**config.mk**
```make
export PLATFORM = asap7
export DESIGN_NAME = fetch_stage
export DESIGN_NICKNAME = d
export VERILOG_FILES = /design/src/rtl/fetch_stage.sv
export SDC_FILE = /design/constraint.sdc
export NUM_CORES = 1
export LEC_CHECK = 0
export ABC_CLOCK_PERIOD_IN_PS = 620
export BUFFER_PORTS_ARGS = -buffer_cell BUFx2_ASAP7_75t_R
export CORE_ASPECT_RATIO = 0.7
export CORE_MARGIN = 1.5
export CORE_UTILIZATION = 39
export CORNER = WC
export CTS_CLUSTER_SIZE = 40
export DETAILED_ROUTE_END_ITERATION = 10
export PLACE_DENSITY = 0.67
export SYNTH_ARGS = -nofsm -noshare
export SYNTH_HDL_FRONTEND = slang
export SYNTH_SLANG_ARGS = --single-unit
export TNS_END_PERCENT = 30
```
**constraint.sdc**
```tcl
# times in ps, capacitances in fF
create_clock -name clk -period 620 [get_ports clk]
set_clock_uncertainty 15 [all_clocks]
set_input_delay 0 -clock clk [delete_from_list [all_inputs] [get_ports clk]]
set_output_delay 0 -clock clk [all_outputs]
set_load 1 [all_outputs]
```
**src/rtl/fetch_stage.sv**
```systemverilog
// Instruction-fetch stage: owns the fetch PC and the imem read port,
// and hands {instr, pc} pairs to decode through a 2-entry buffer.
module fetch_stage #(
  parameter int                ADDR_W   = 8,
  parameter int                INSTR_W  = 16,
  parameter logic [ADDR_W-1:0] RESET_PC = '0
) (
  input  logic               clk,
  input  logic               rst,
  input  logic               br_taken,
  input  logic [ADDR_W-1:0]  br_target,
  output logic               imem_req,
  output logic [ADDR_W-1:0]  imem_addr,
  input  logic [INSTR_W-1:0] imem_rdata,
  output logic               if_valid,
  input  logic               if_ready,
  output logic [INSTR_W-1:0] if_instr,
  output logic [ADDR_W-1:0]  if_pc,
  output logic [ADDR_W-1:0]  pc_out
);

  typedef struct packed {
    logic [INSTR_W-1:0] instr;
    logic [ADDR_W-1:0]  pc;
  } entry_t;

  logic [ADDR_W-1:0] fetch_pc;
  logic [ADDR_W-1:0] inflight_pc;
  logic              inflight;
  logic [1:0]        count;
  entry_t            slot0;
  entry_t            slot1;
  entry_t            resp;

  logic room;
  logic pop;
  logic push;
  logic issue;

  // count + inflight never exceeds 2, so a 2-bit sum is exact
  assign room  = (count + {1'b0, inflight}) < 2'd2;
  assign pop   = if_valid && if_ready;
  assign push  = inflight;
  assign issue = !rst && !br_taken && (room || pop);

  assign imem_req  = issue;
  assign pc_out    = rst ? RESET_PC : fetch_pc;
  assign imem_addr = pc_out;

  assign if_valid = !rst && (count != 2'd0);
  assign if_instr = rst ? '0 : slot0.instr;
  assign if_pc    = rst ? '0 : slot0.pc;

  assign resp = '{instr: imem_rdata, pc: inflight_pc};

  always_ff @(posedge clk) begin
    if (rst) begin
      fetch_pc    <= RESET_PC;
      inflight    <= 1'b0;
      inflight_pc <= '0;
      count       <= 2'd0;
      slot0       <= '0;
      slot1       <= '0;
    end else if (br_taken) begin
      // flush: the response of the read in flight is dropped
      fetch_pc <= br_target;
      inflight <= 1'b0;
      count    <= 2'd0;
    end else begin
      inflight <= issue;
      if (issue) begin
        inflight_pc <= fetch_pc;
        fetch_pc    <= fetch_pc + ADDR_W'(1);
      end
      unique case ({push, pop})
        2'b10: begin
          if (count == 2'd0) slot0 <= resp;
          else               slot1 <= resp;
          count <= count + 2'd1;
        end
        2'b01: begin
          slot0 <= slot1;
          count <= count - 2'd1;
        end
        2'b11: begin
          if (count == 2'd1) begin
            slot0 <= resp;
          end else begin
            slot0 <= slot1;
            slot1 <= resp;
          end
        end
        default: ;
      endcase
    end
  end

endmodule

```
==> results of run 1 <==
cell families after synthesis:
group	count (synthesis)	synth area share
flops	67	0.358
compound gates	126	0.258
xor+xnor	1	0.00294
buf+inv	134	0.181
simple gates	122	0.200
sequential cells by signal, summed over array words and instances (netlist names):
register,cells
slot0,24
slot1,24
fetch_pc,8
inflight_pc,8
count,2
inflight,1
layout by cell type (no fill, tap or decap), types with 2 or more instances in the layout:
| cell type | Yosys | final |
|---|---|---|
| AO32x1 | 6 | 6 |
| OR2x2 | 3 | 3 |
| NOR2x1 | 37 | 37 |
| AND3x1 | 2 | 2 |
| INVx1 | 35 | 34 |
| NAND2x1 | 59 | 59 |
| DFFHQNx1 | 67 | 67 |
| BUFx4f | 0 | 3 |
| OR3x1 | 11 | 11 |
| AOI211x1 | 3 | 3 |
| AND2x2 | 3 | 3 |
| AND4x1 | 2 | 2 |
| AO21x1 | 20 | 18 |
| AO21x2 | 0 | 2 |
| AOI21x1 | 4 | 4 |
| OA21x2 | 25 | 25 |
| OA211x2 | 56 | 56 |
| BUFx10 | 0 | 2 |
| BUFx4 | 0 | 9 |
| BUFx2 | 62 | 156 |
| OAI21x1 | 10 | 10 |
worst min-delay path: cells and delay by family:
family	cells	cell delay (ps)
AO/OA/AOI/OAI	3	94
buffers and inverters	2	50
metal layers:
layer	track usage	vias up	wire, µm
M1	-	1582	-
M2	0.142	2067	459
M3	0.109	238	475
M4	0.0283	47	109
M5	0.0173	0	40
M6	0	0	0
M7	0	-	0
final cells by class:
cell class	count	area, µm²	area share
clock buffers	15	1.75	0.0283
inverters	36	1.65	0.0267
multi-input cells	249	25.1	0.407
flip-flops and latches	67	19.5	0.317
well taps	72	2.10	0.0340
repair buffers	157	11.6	0.187
through the flow:
stage                     utilization  setup slack (ps)  cells  hold WS (ps)
after global placement          0.395               147    500          28.8
after global routing            0.451               103    596          13.0
after CTS                       0.451               128    596          14.5
after floorplan                     -               188    450         -1.70
final                           0.451               117    596          17.2
after detailed placement        0.395               141    500          28.0
power by group through the flow:
stage / logic [W] / registers (W) / clock network (W)
2_1_floorplan: 0.0000280 / 0.000113 / 0
3_3_place_gp: 0.0000281 / 0.000114 / 0
3_5_place_dp: 0.0000282 / 0.000114 / 0
4_1_cts: 0.0000339 / 0.000110 / 0.0000735
5_1_grt: 0.0000359 / 0.000110 / 0.0000770
6_report: 0.0000338 / 0.000110 / 0.0000731
worst min path at each step:
stage                     depth (start not counted)          end  slack (ps)
final                                             5    slot0[16]          17
after CTS                                         5    slot0[10]          14
after detailed placement                          3  fetch_pc[7]          28
after global routing                              5    slot0[14]          13
after floorplan                                   2  fetch_pc[7]          -2
after global placement                            3  fetch_pc[7]          29
==> results.md, run 1 <==
* Status: finished clean
* Synth top area share at 0.358
* Worst EP arrival at 575 ps
* Area Growth Syn to Fin at 13.2%
* DR pass1 iterations at 4
* Leakage power at 827 nW
* Gate count after technology mapping at 450
* Comb pwr share at 0.156
* Die area at 221 µm²
* Vias in the first global route at 3734
* Crit path max fanout at 26
* Ant diodes at 0
* Worst skew pair latency at 91 ps
* DRT antenna net count at 0
* Final hold vios at 0
* Count of pins over their slew limit at 0
* CTS root buf: BUFx4
* IO buf count at 69
* CTS buffer count at 9
* Yosys cell types at 29
* Hold-fix buffers, CTS at 81
* Required time of the critical path at 692 ps
* Routed wire length at 1080 µm
* Clock transition at the registers of the reported paths at 32 ps
* Final Cell Area at 61.7 µm²
* Critical-path top delay cell: DFFHQNx1
* Reg power frac at 0.507
* Setup crit end: slot1[9]
* Area post-placement at 54.1 µm²
* Async SR Flop Fraction at 0
* Final Cycle Share at 0.811
* Setup tns final at 0 ps
* Reg2Reg Setup Slack at 117 ps
* CTS tree: built
* Overall Power at 0.000217 W
* DP Wirelength at 699 µm
* WL per Instance at 1.82 µm
* Mapped Area at 54.5 µm²
* Sequential area share after synthesis at 0.358
* Critical path buffer and inverter count at 2
* CP Capture Type: register
* Top-Level Pins at 70
* Routability cong. at 0.522
* Nets@finish at 548
* Post-CTS setup buffers at 0
* CP max stage delay at 124 ps
* Worst setup startpoint: count[0]
* Peak Freq at 1.99 GHz
* Core ar. at 137 µm²
* Resized Gates After CTS at 0
* Min Tclk post-route at 503 ps
* Hold path startpoint: imem_rdata[8]
* R2R depth at 6
* Crit path cell chain: AO21x1, AO21x2, BUFx5, NAND2x1, OA211x2, BUFx2
* Synth Area per Inst at 0.121 µm²
* Pin count of the biggest net entering global routing at 63
* DIE HEIGHT at 12.9 µm
* Worst reg2reg startpoint: count[0]
* Synth area leaders: DFFHQNx1 (36%), OA211x2 (12%), NAND2x1 (9.5%), BUFx2 (8.3%), NOR2x1 (5.9%)
* Pwr/cell area at 3520 mW/mm²
* Slew @ Worst Pin at 269 ps
* CTS max path bufs at 2
* Clock power frac at 0.337
* Number of vias per cell at 6.60
* RSZ-0062 raised after global routing: false
* CTS Sinks at 67
* Top delay family on crit path: compound AO/OA/AOI/OAI gates
* Initial core utilization at 0.398
* Slew HR at 0.159
* Congestion Overflow GR at 0
* Max-Cap Viols at 0
* Most frequent cells after synthesis: DFFHQNx1 (67), BUFx2 (62), NAND2x1 (59), OA211x2 (56), NOR2x1 (37)
* VDD IR-drop max at 1.11 mV
* Min-delay worst type: input port to register
* Critical path type: register to register
* Switching share of power at 0.245
* Post-route DRC at 0
* DRT iter0 DRCs at 86
* Number of synthesized register bits at 67
* H-tree levels at 3
* Synth Flop Type: DFFHQNx1
* Fillers at 711
* FP Rows at 36
* Leading area contributor after synthesis: DFFHQNx1
* Overall Global Routing Usage at 0.0606
* Count leader, synth: DFFHQNx1
* CP Depth at 6
* Global-route wire length before repair at 1770 µm
* Die boundary width at 17.1 µm
* Proportion of layout cells with a drive suffix above 1 at 0.510
* Worst R2R End: slot1[9]
* Switch Pwr at 0.0000533 W
* Syn_nets at 478
* CP startpoint kind: register
* Yosys warning total at 1
* Pint at 0.000163 W
* Vias at 3934
* Setup violators final at 0
Power figures use the tool's default switching activity.
==> run 2, diff against run 1 <==
--- a/config.mk
+++ b/config.mk
@@ -5,7 +5,8 @@
 export SDC_FILE = /design/constraint.sdc
 export NUM_CORES = 1
 export LEC_CHECK = 0
-export ABC_CLOCK_PERIOD_IN_PS = 620
+export ABC_AREA = 1
+export ABC_CLOCK_PERIOD_IN_PS = 420
 export BUFFER_PORTS_ARGS = -buffer_cell BUFx2_ASAP7_75t_R
 export CORE_ASPECT_RATIO = 0.7
 export CORE_MARGIN = 1.5
@@ -13,7 +14,7 @@
 export CORNER = WC
 export CTS_CLUSTER_SIZE = 40
 export DETAILED_ROUTE_END_ITERATION = 10
-export PLACE_DENSITY = 0.67
+export PLACE_DENSITY = 0.7
 export SYNTH_ARGS = -nofsm -noshare
 export SYNTH_HDL_FRONTEND = slang
 export SYNTH_SLANG_ARGS = --single-unit
==> constraint.sdc (replaced) <==
# times in ps, capacitances in fF
create_clock -name clk -period 420 [get_ports clk]
set_clock_uncertainty 15 [all_clocks]
set_input_delay 0 -clock clk [delete_from_list [all_inputs] [get_ports clk]]
set_output_delay 0 -clock clk [all_outputs]
set_load 1 [all_outputs]
==> run 2 against run 1 <==
Die area fell by 4.0%; via count fell by 6.4%; global-route usage fell by 0.28 points; synthesized cell count fell by 12%; sequential cell count did not move; clock power rose by 42%; sequential share of layout area fell by 1.6 points; count of clock-buffer cells in the layout did not move; maximum frequency rose by 21%; critical path depth rose by 3; synthesized area fell by 5.0%; largest cell class unchanged; highest routed layer unchanged.
==> results.md, run 2 <==
* Status: finished clean
* Number of synthesized register bits at 67 (unchanged)
* Reg area at 19.5 µm² (unchanged)
* DP Wirelength at 693 µm (-0.92%)
* DRT iter0 DRCs at 73 (-15%)
* Synth area leaders: DFFHQNx1 (38%), NOR2x1 (11%), AOI21x1 (11%), OAI21x1 (6.5%), NAND2x1 (6.4%)
* Commonest non-fill, non-tap cells in the layout: BUFx2 (159), NOR2x1 (68), DFFHQNx1 (67)
* Routability cong. at 0.531 (+1.8%)
* Global-route wire length before repair at 1630 µm (-8.3%)
* WL per Instance at 1.60 µm (-12%)
* Worst hold slack at 9.87 ps (-7.30 ps)
* Required time of the critical path at 477 ps (-215 ps)
* Worst reg2reg startpoint: count[0]
* Vias at 3684 (-6.4%)
* Setup crit end: fetch_pc[0]
* Pwr/cell area at 4880 mW/mm² (+39%)
* M3 routed WL at 439 µm (-7.6%)
* Critical path type: register to register
* Proportion of layout cells with a drive suffix above 1 at 0.424 (-0.0854)
* Top flop regs: slot0 x24, slot1 x24
* Commonest non-fill, non-tap cell in the layout: BUFx2
* Final Util at 0.501 (+0.0503)
* VDD IR-drop max at 1.40 mV (+26%)
* Yosys cell types at 23 (-21%)
* FP Rows at 35 (-2.8%)
* DR pass1 iterations at 2 (-2)
* CTS root buf: BUFx4
* Placed Cells at 511 (+2.2%)
* Nets@finish at 571 (+4.2%)
* Reg2Reg Setup Slack at 6 ps (-112 ps)
* Overall Global Routing Usage at 0.0579 (-0.00278)
* Worst setup startpoint: count[0]
* Worst skew pair latency at 90 ps (about the same)
* Overall Power at 0.000317 W (+46%)
* CP startpoint kind: register
* Congestion Overflow GR at 0 (unchanged)
* Worst Hold Depth at 5 (unchanged)
* Slew @ Worst Pin at 175 ps (-94.0 ps)
* Final hold vios at 0 (unchanged)
* Number of vias per cell at 5.97 (-9.5%)
* Fillers at 666 (-6.3%)
* Synth Area per Inst at 0.131 µm² (+8.3%)
* Top-Level Pins at 70 (unchanged)
* DRT antenna net count at 0 (unchanged)
* Slew HR at 0.453 (+0.294)
* Ant diodes at 0 (unchanged)
* Mapped Area at 51.8 µm² (-5.0%)
* Final Cycle Share at 0.987 (+0.176)
* Vias in the first global route at 3631 (-2.8%)
* Most frequent cells after synthesis: NOR2x1 (68), DFFHQNx1 (67), AOI21x1 (49), NAND2x1 (38), AO21x1 (34)
* CTS max path bufs at 2 (unchanged)
* Min-delay worst type: input port to register
* Area post-placement at 56.3 µm² (+4.2%)
* Die area at 212 µm² (-4.0%)
* Worst EP arrival at 472 ps (-103 ps)
* Leakage power at 866 nW (+4.6%)
* Leading area contributor after synthesis: DFFHQNx1
* Area Growth Syn to Fin at 25.3%
* M2 Wirelength at 433 µm (-5.7%)
* Area of the multi-input gates at 27.3 µm² (+8.8%)
* Gate count after technology mapping at 395 (-12%)
* DIE HEIGHT at 12.6 µm (-1.9%)
* Max-Cap Viols at 0 (unchanged)
* RSZ-0062 raised after global routing: true
* Core ar. at 130 µm² (-5.4%)
* Yosys warning total at 1 (unchanged)
* M4 Wirelength at 64 µm (-41%)
* Count leader, synth: NOR2x1
* CTS tree: built
* Setup violators final at 0 (unchanged)
* Async SR Flop Fraction at 0 (unchanged)
* Sequential area share after synthesis at 0.377 (+0.0188)
* Synth top area share at 0.377 (+0.0188)
* R2R depth at 9 (+3)
* Post-route DRC at 0 (unchanged)
* Final Cell Area at 64.9 µm² (+5.2%)
* Finished Layout Cells at 617 (+3.5%)
* IO buf count at 69 (unchanged)
* Clock transition at the registers of the reported paths at 33 ps (about the same)
* Min Tclk post-route at 414 ps (-88.1 ps)
* CTS Sinks at 67 (unchanged)
* Count of pins over their slew limit at 0 (unchanged)
* Pin count of the biggest net entering global routing at 45 (-29%)
* Peak Freq at 2.41 GHz (+21%)
* Synth Flop Type: DFFHQNx1
* CP Capture Type: register
* H-tree levels at 3 (unchanged)
* Syn_nets at 423 (-12%)
* Crit path max fanout at 8 (-69%)
* Initial core utilization at 0.400 (+0.00173)
* Worst R2R End: fetch_pc[0]
* Die boundary width at 16.8 µm (-2.1%)
* CTS buffer count at 9 (unchanged)
* Routed wire length at 987 µm (-8.9%)
## run 2: area by class of cell
| type | instances | area share |
|---|---|---|
| multi-input cells | 269 | 0.421 |
| repair buffers | 172 | 0.204 |
| flip-flops and latches | 67 | 0.301 |
| inverters | 24 | 0.0168 |
| clock buffers | 15 | 0.0263 |
| well taps | 70 | 0.0314 |
## run 2: worst min path at each step
| stage | startpoint | end | slack (ps) |
|---|---|---|---|
| floorplan | br_target[1] | fetch_pc[1] | -5 |
| global placement | br_target[1] | fetch_pc[1] | 23 |
| detailed placement | br_target[4] | fetch_pc[4] | 24 |
| CTS | imem_rdata[2] | slot1[10] | 6 |
| global route | imem_rdata[4] | slot1[12] | 6 |
| finish | br_taken | fetch_pc[1] | 10 |
## run 2: layer usage
layer / share of wire / GRT usage / vias to the layer above
M3: 0.44 / 0.105 / 135
M6: 0 / 0 / 0
M7: 0 / 0 / -
M1: - / - / 1575
M5: 0.051 / 0.0236 / 0
M4: 0.065 / 0.0229 / 55
M2: 0.44 / 0.133 / 1919
## run 2: stage by stage
step	setup TNS [ps]	worst slack [ps]
2_1_floorplan	0	16.0
3_3_place_gp	0	17.9
3_5_place_dp	0	9.77
4_1_cts	0	2.67
5_1_grt	-14.4	-6.99
6_report	0	5.55
## run 2: where the power goes
group | leakage, nW | internal, W | switching [W]
Sequential | 174 | 0.000155 | 0.00000408
Combinational | 663 | 0.0000268 | 0.0000262
Clock | 28.5 | 0.0000547 | 0.0000495
## run 2: repair_timing
action	CTS	global route
endpoints found under the hold margin	44	0
setup buffers	4	1
hold buffers	86	0
cloned	0	0
resized for setup	5	2
pin swaps	1	1
setup endpoints to repair	1	51
## run 2: logic make-up (layout without fill, tap and decap cells)
kind of cell | Yosys count | count (layout) | share of synthesized area
XOR/XNOR | 6 | 6 | 0.0186
AND/OR/NAND/NOR | 121 | 121 | 0.212
flip-flops | 67 | 67 | 0.377
buffers and inverters | 59 | 211 | 0.0960
AO/OA/AOI/OAI | 142 | 142 | 0.296
## run 2: worst max-delay path, stage by stage (launching register included)
cell and delay [ps]:
DFFHQNx1 94, BUFx3 36, AOI21x1 24, NAND2x2 39
AOI21x1 27, BUFx2 48, INVx4 27, NOR2x1 26
AOI211x1 26, BUFx2 34
==> run 3, diff against run 2 <==
--- a/config.mk
+++ b/config.mk
@@ -5,16 +5,17 @@
 export SDC_FILE = /design/constraint.sdc
 export NUM_CORES = 1
 export LEC_CHECK = 0
-export ABC_AREA = 1
 export ABC_CLOCK_PERIOD_IN_PS = 420
 export BUFFER_PORTS_ARGS = -buffer_cell BUFx2_ASAP7_75t_R
+export CELL_PAD_IN_SITES_DETAIL_PLACEMENT = 1
+export CELL_PAD_IN_SITES_GLOBAL_PLACEMENT = 2
 export CORE_ASPECT_RATIO = 0.7
 export CORE_MARGIN = 1.5
-export CORE_UTILIZATION = 39
+export CORE_UTILIZATION = 33
 export CORNER = WC
 export CTS_CLUSTER_SIZE = 40
 export DETAILED_ROUTE_END_ITERATION = 10
-export PLACE_DENSITY = 0.7
+export PLACE_DENSITY = 0.85
 export SYNTH_ARGS = -nofsm -noshare
 export SYNTH_HDL_FRONTEND = slang
 export SYNTH_SLANG_ARGS = --single-unit
==> run 3 against run 2 <==
Register-to-register slack worse by 2 ps; sequential share of layout area is 0.39 points higher; non-clock buffer count is 10 higher; design area is 1.3% lower; die area is 19% higher; routed wire length is 21% higher; critical path depth is 2 lower; global-route usage hardly changed; power hardly changed; clock power is 4% lower; maximum frequency is 0.38% lower; via count is 9.0% higher.
==> results.md, run 3 (synthesis results as in run 1) <==
* Switch Pwr at 0.0000807 W (+1.2%)
* Routed wire length at 1200 µm (+21%)
* Required time of the critical path at 475 ps (-2 ps)
* Switching share of power at 0.255 (+0.00330)
* CTS root buf: BUFx4
* Final Cycle Share at 0.991 (+0.00376)
* Hold path startpoint: br_target[6]
* Core ar. at 161 µm² (+25%)
* Worst reg2reg startpoint: count[1]
* CP Capture Type: register
* Top-Level Pins at 70 (unchanged)
* DP Wirelength at 788 µm (+14%)
* CP startpoint kind: register
* Post-route DRC at 0 (unchanged)
* Vias at 4015 (+9.0%)
* Reg2Reg Setup Slack at 4 ps (-2 ps)
* Hold Path Sink: fetch_pc[6]
* FP Rows at 39 (+11%)
* Critical path type: register to register
* CP max stage delay at 102 ps (+9 ps)
* Setup violators final at 0 (unchanged)
* M4 Wirelength at 82 µm (+28%)
* Final hold vios at 0 (unchanged)
* Peak Freq at 2.40 GHz (-0.38%)
* Worst EP arrival at 471 ps (about the same)
* CTS buffer count at 9 (unchanged)
* Area post-placement at 56.0 µm² (-0.54%)
* Status: finished clean
* VDD IR-drop max at 1.58 mV (+13%)
* Routability cong. at 0.510 (-3.9%)
* Crit path cell chain: BUFx3, AND2x2, OR3x1, AO21x2, BUFx6f, NAND2x1, OA211x2
* M2 Wirelength at 497 µm (+15%)
* Nets@finish at 573 (+0.35%)
* Die boundary width at 18.4 µm (+9.5%)
* Ant diodes at 0 (unchanged)
* Final Util at 0.397 (-0.104)
* Pwr/cell area at 4940 mW/mm² (+1.2%)
* WL per Instance at 1.91 µm (+19%)
* Pin count of the biggest net entering global routing at 55 (+22%)
* DRT iter0 DRCs at 54 (-26%)
* Min Tclk post-route at 416 ps (+1.58 ps)
* Comb pwr share at 0.175 (+0.006)
* Worst hold slack at 7.76 ps (-2.11 ps)
* RSZ-0062 raised after global routing: true
* Clock power frac at 0.316 (-0.013)
* Area Growth Syn to Fin at 17.5%
* IO buf count at 69 (unchanged)
* Setup tns final at 0 ps (unchanged)
* Die area at 253 µm² (+19%)
* Max-Cap Viols at 0 (unchanged)
* CTS tree: built
* Worst skew pair latency at 91 ps (about the same)
* Critical-path top delay cell: DFFHQNx1
* DRT antenna net count at 0 (unchanged)
* M3 routed WL at 569 µm (+30%)
* Leakage power at 858 nW (-0.90%)
* Min-delay worst type: input port to register
* Final Cell Area at 64.1 µm² (-1.3%)
* Worst Hold Depth at 5 (unchanged)
* Fillers at 1057 (+59%)
* Count of pins over their slew limit at 0 (unchanged)
* Clock transition at the registers of the reported paths at 33 ps (about the same)
* Pint at 0.000235 W (-0.54%)
* Vias in the first global route at 3980 (+9.6%)
* Slew @ Worst Pin at 230 ps (+55.1 ps)
* Slew HR at 0.281 (-0.172)
* Crit path max fanout at 23 (+15)
* Congestion Overflow GR at 0 (unchanged)
* CTS max path bufs at 2 (unchanged)
* Initial core utilization at 0.338 (-0.0621)
* CTS Sinks at 67 (unchanged)
* Proportion of layout cells with a drive suffix above 1 at 0.534 (+0.110)
* DR pass1 iterations at 4 (+2)
* Top flop regs: slot0 x24, slot1 x24
* Commonest non-fill, non-tap cell in the layout: BUFx2
* H-tree levels at 3 (unchanged)
* Global-route wire length before repair at 1930 µm (+19%)
* Commonest non-fill, non-tap cells in the layout: BUFx2 (171), DFFHQNx1 (67), NAND2x1 (59)
* Worst R2R End: slot0[12]
* DIE HEIGHT at 13.8 µm (+8.8%)
* Reg power frac at 0.509 (+0.007)
* Number of vias per cell at 6.40 (+7.2%)
* Overall Global Routing Usage at 0.0575 (-0.000348)
* R2R depth at 7 (-2)
[run 3: changes by cell type in the layout (fill, tap and decap cells not counted), sizes merged, moves of 6 or more]
cell,delta
BUF,+9
OAI21,-19
XOR2,-6
AND2,-6
AO32,+6
OR3,+11
OA211,+56
AOI21,-45
AO21,-14
NAND2,+21
NOR2,-31
INV,+13
[run 3: how the worst max path moves through the flow]
| stage | end | slack [ps] | from |
|---|---|---|---|
| 6_report | slot0[12] | 4 | count[1] |
| 5_1_grt | slot0[5] | -7 | count[1] |
| 4_1_cts | slot0[23] | 4 | count[0] |
| 3_5_place_dp | slot0[23] | 8 | count[0] |
| 3_3_place_gp | slot0[23] | 18 | count[0] |
| 2_1_floorplan | inflight_pc[5] | -9 | count[0] |
[run 3: final cells by class]
cell class,count,area [µm²],area share
clock buffer,14,1.50,0.0234
clock inverter,1,0.0729,0.00114
inverter,36,1.65,0.0257
multi-input combinational,249,25.2,0.393
sequential,67,19.5,0.305
tap,78,2.27,0.0355
timing repair buffer,182,13.9,0.216
[run 3: layer usage]
| layer | vias to the layer above | GRT usage | part of all wire |
|---|---|---|---|
| M1 | 1632 | - | - |
| M4 | 55 | 0.0244 | 0.068 |
| M3 | 167 | 0.112 | 0.47 |
| M2 | 2161 | 0.129 | 0.41 |
| M5 | 0 | 0.0158 | 0.041 |
| M6 | 0 | 0 | 0 |
| M7 | - | 0 | 0 |
[run 3: timing repair]
item / 4_1_cts / 5_1_grt
setup buffers: 4 / 6
pin swaps: 2 / 0
setup endpoints to repair: 1 / 46
cloned: 0 / 1
endpoints found under the hold margin: 45 / 0
hold buffers: 75 / 0
gates resized for setup: 2 / 6
[run 3: worst max-delay path, delay by kind of cell (launching register included)]
family / cells / cell delay, ps
DFF: 1 / 102
and+or+nand+nor: 3 / 102
AOI/OAI and AO/OA: 2 / 84
buffers and inverters: 2 / 84
[run 3: stage by stage]
step                      setup WS (ps)  std cells  total power (W)
after global routing              -7.40        627         0.000326
after global placement             18.5        527         0.000212
after detailed placement           8.13        527         0.000212
final                              3.97        627         0.000317
after CTS                          3.76        620         0.000317
after floorplan                   -8.51        450         0.000208
[run 3: power by group through the flow]
stage | Sequential [W] | Clock (W) | Combinational (W)
finish | 0.000161 | 0.000100 | 0.0000555
global route | 0.000161 | 0.000106 | 0.0000588
CTS | 0.000161 | 0.000101 | 0.0000546
detailed placement | 0.000167 | 0 | 0.0000454
global placement | 0.000167 | 0 | 0.0000450
floorplan | 0.000167 | 0 | 0.0000411
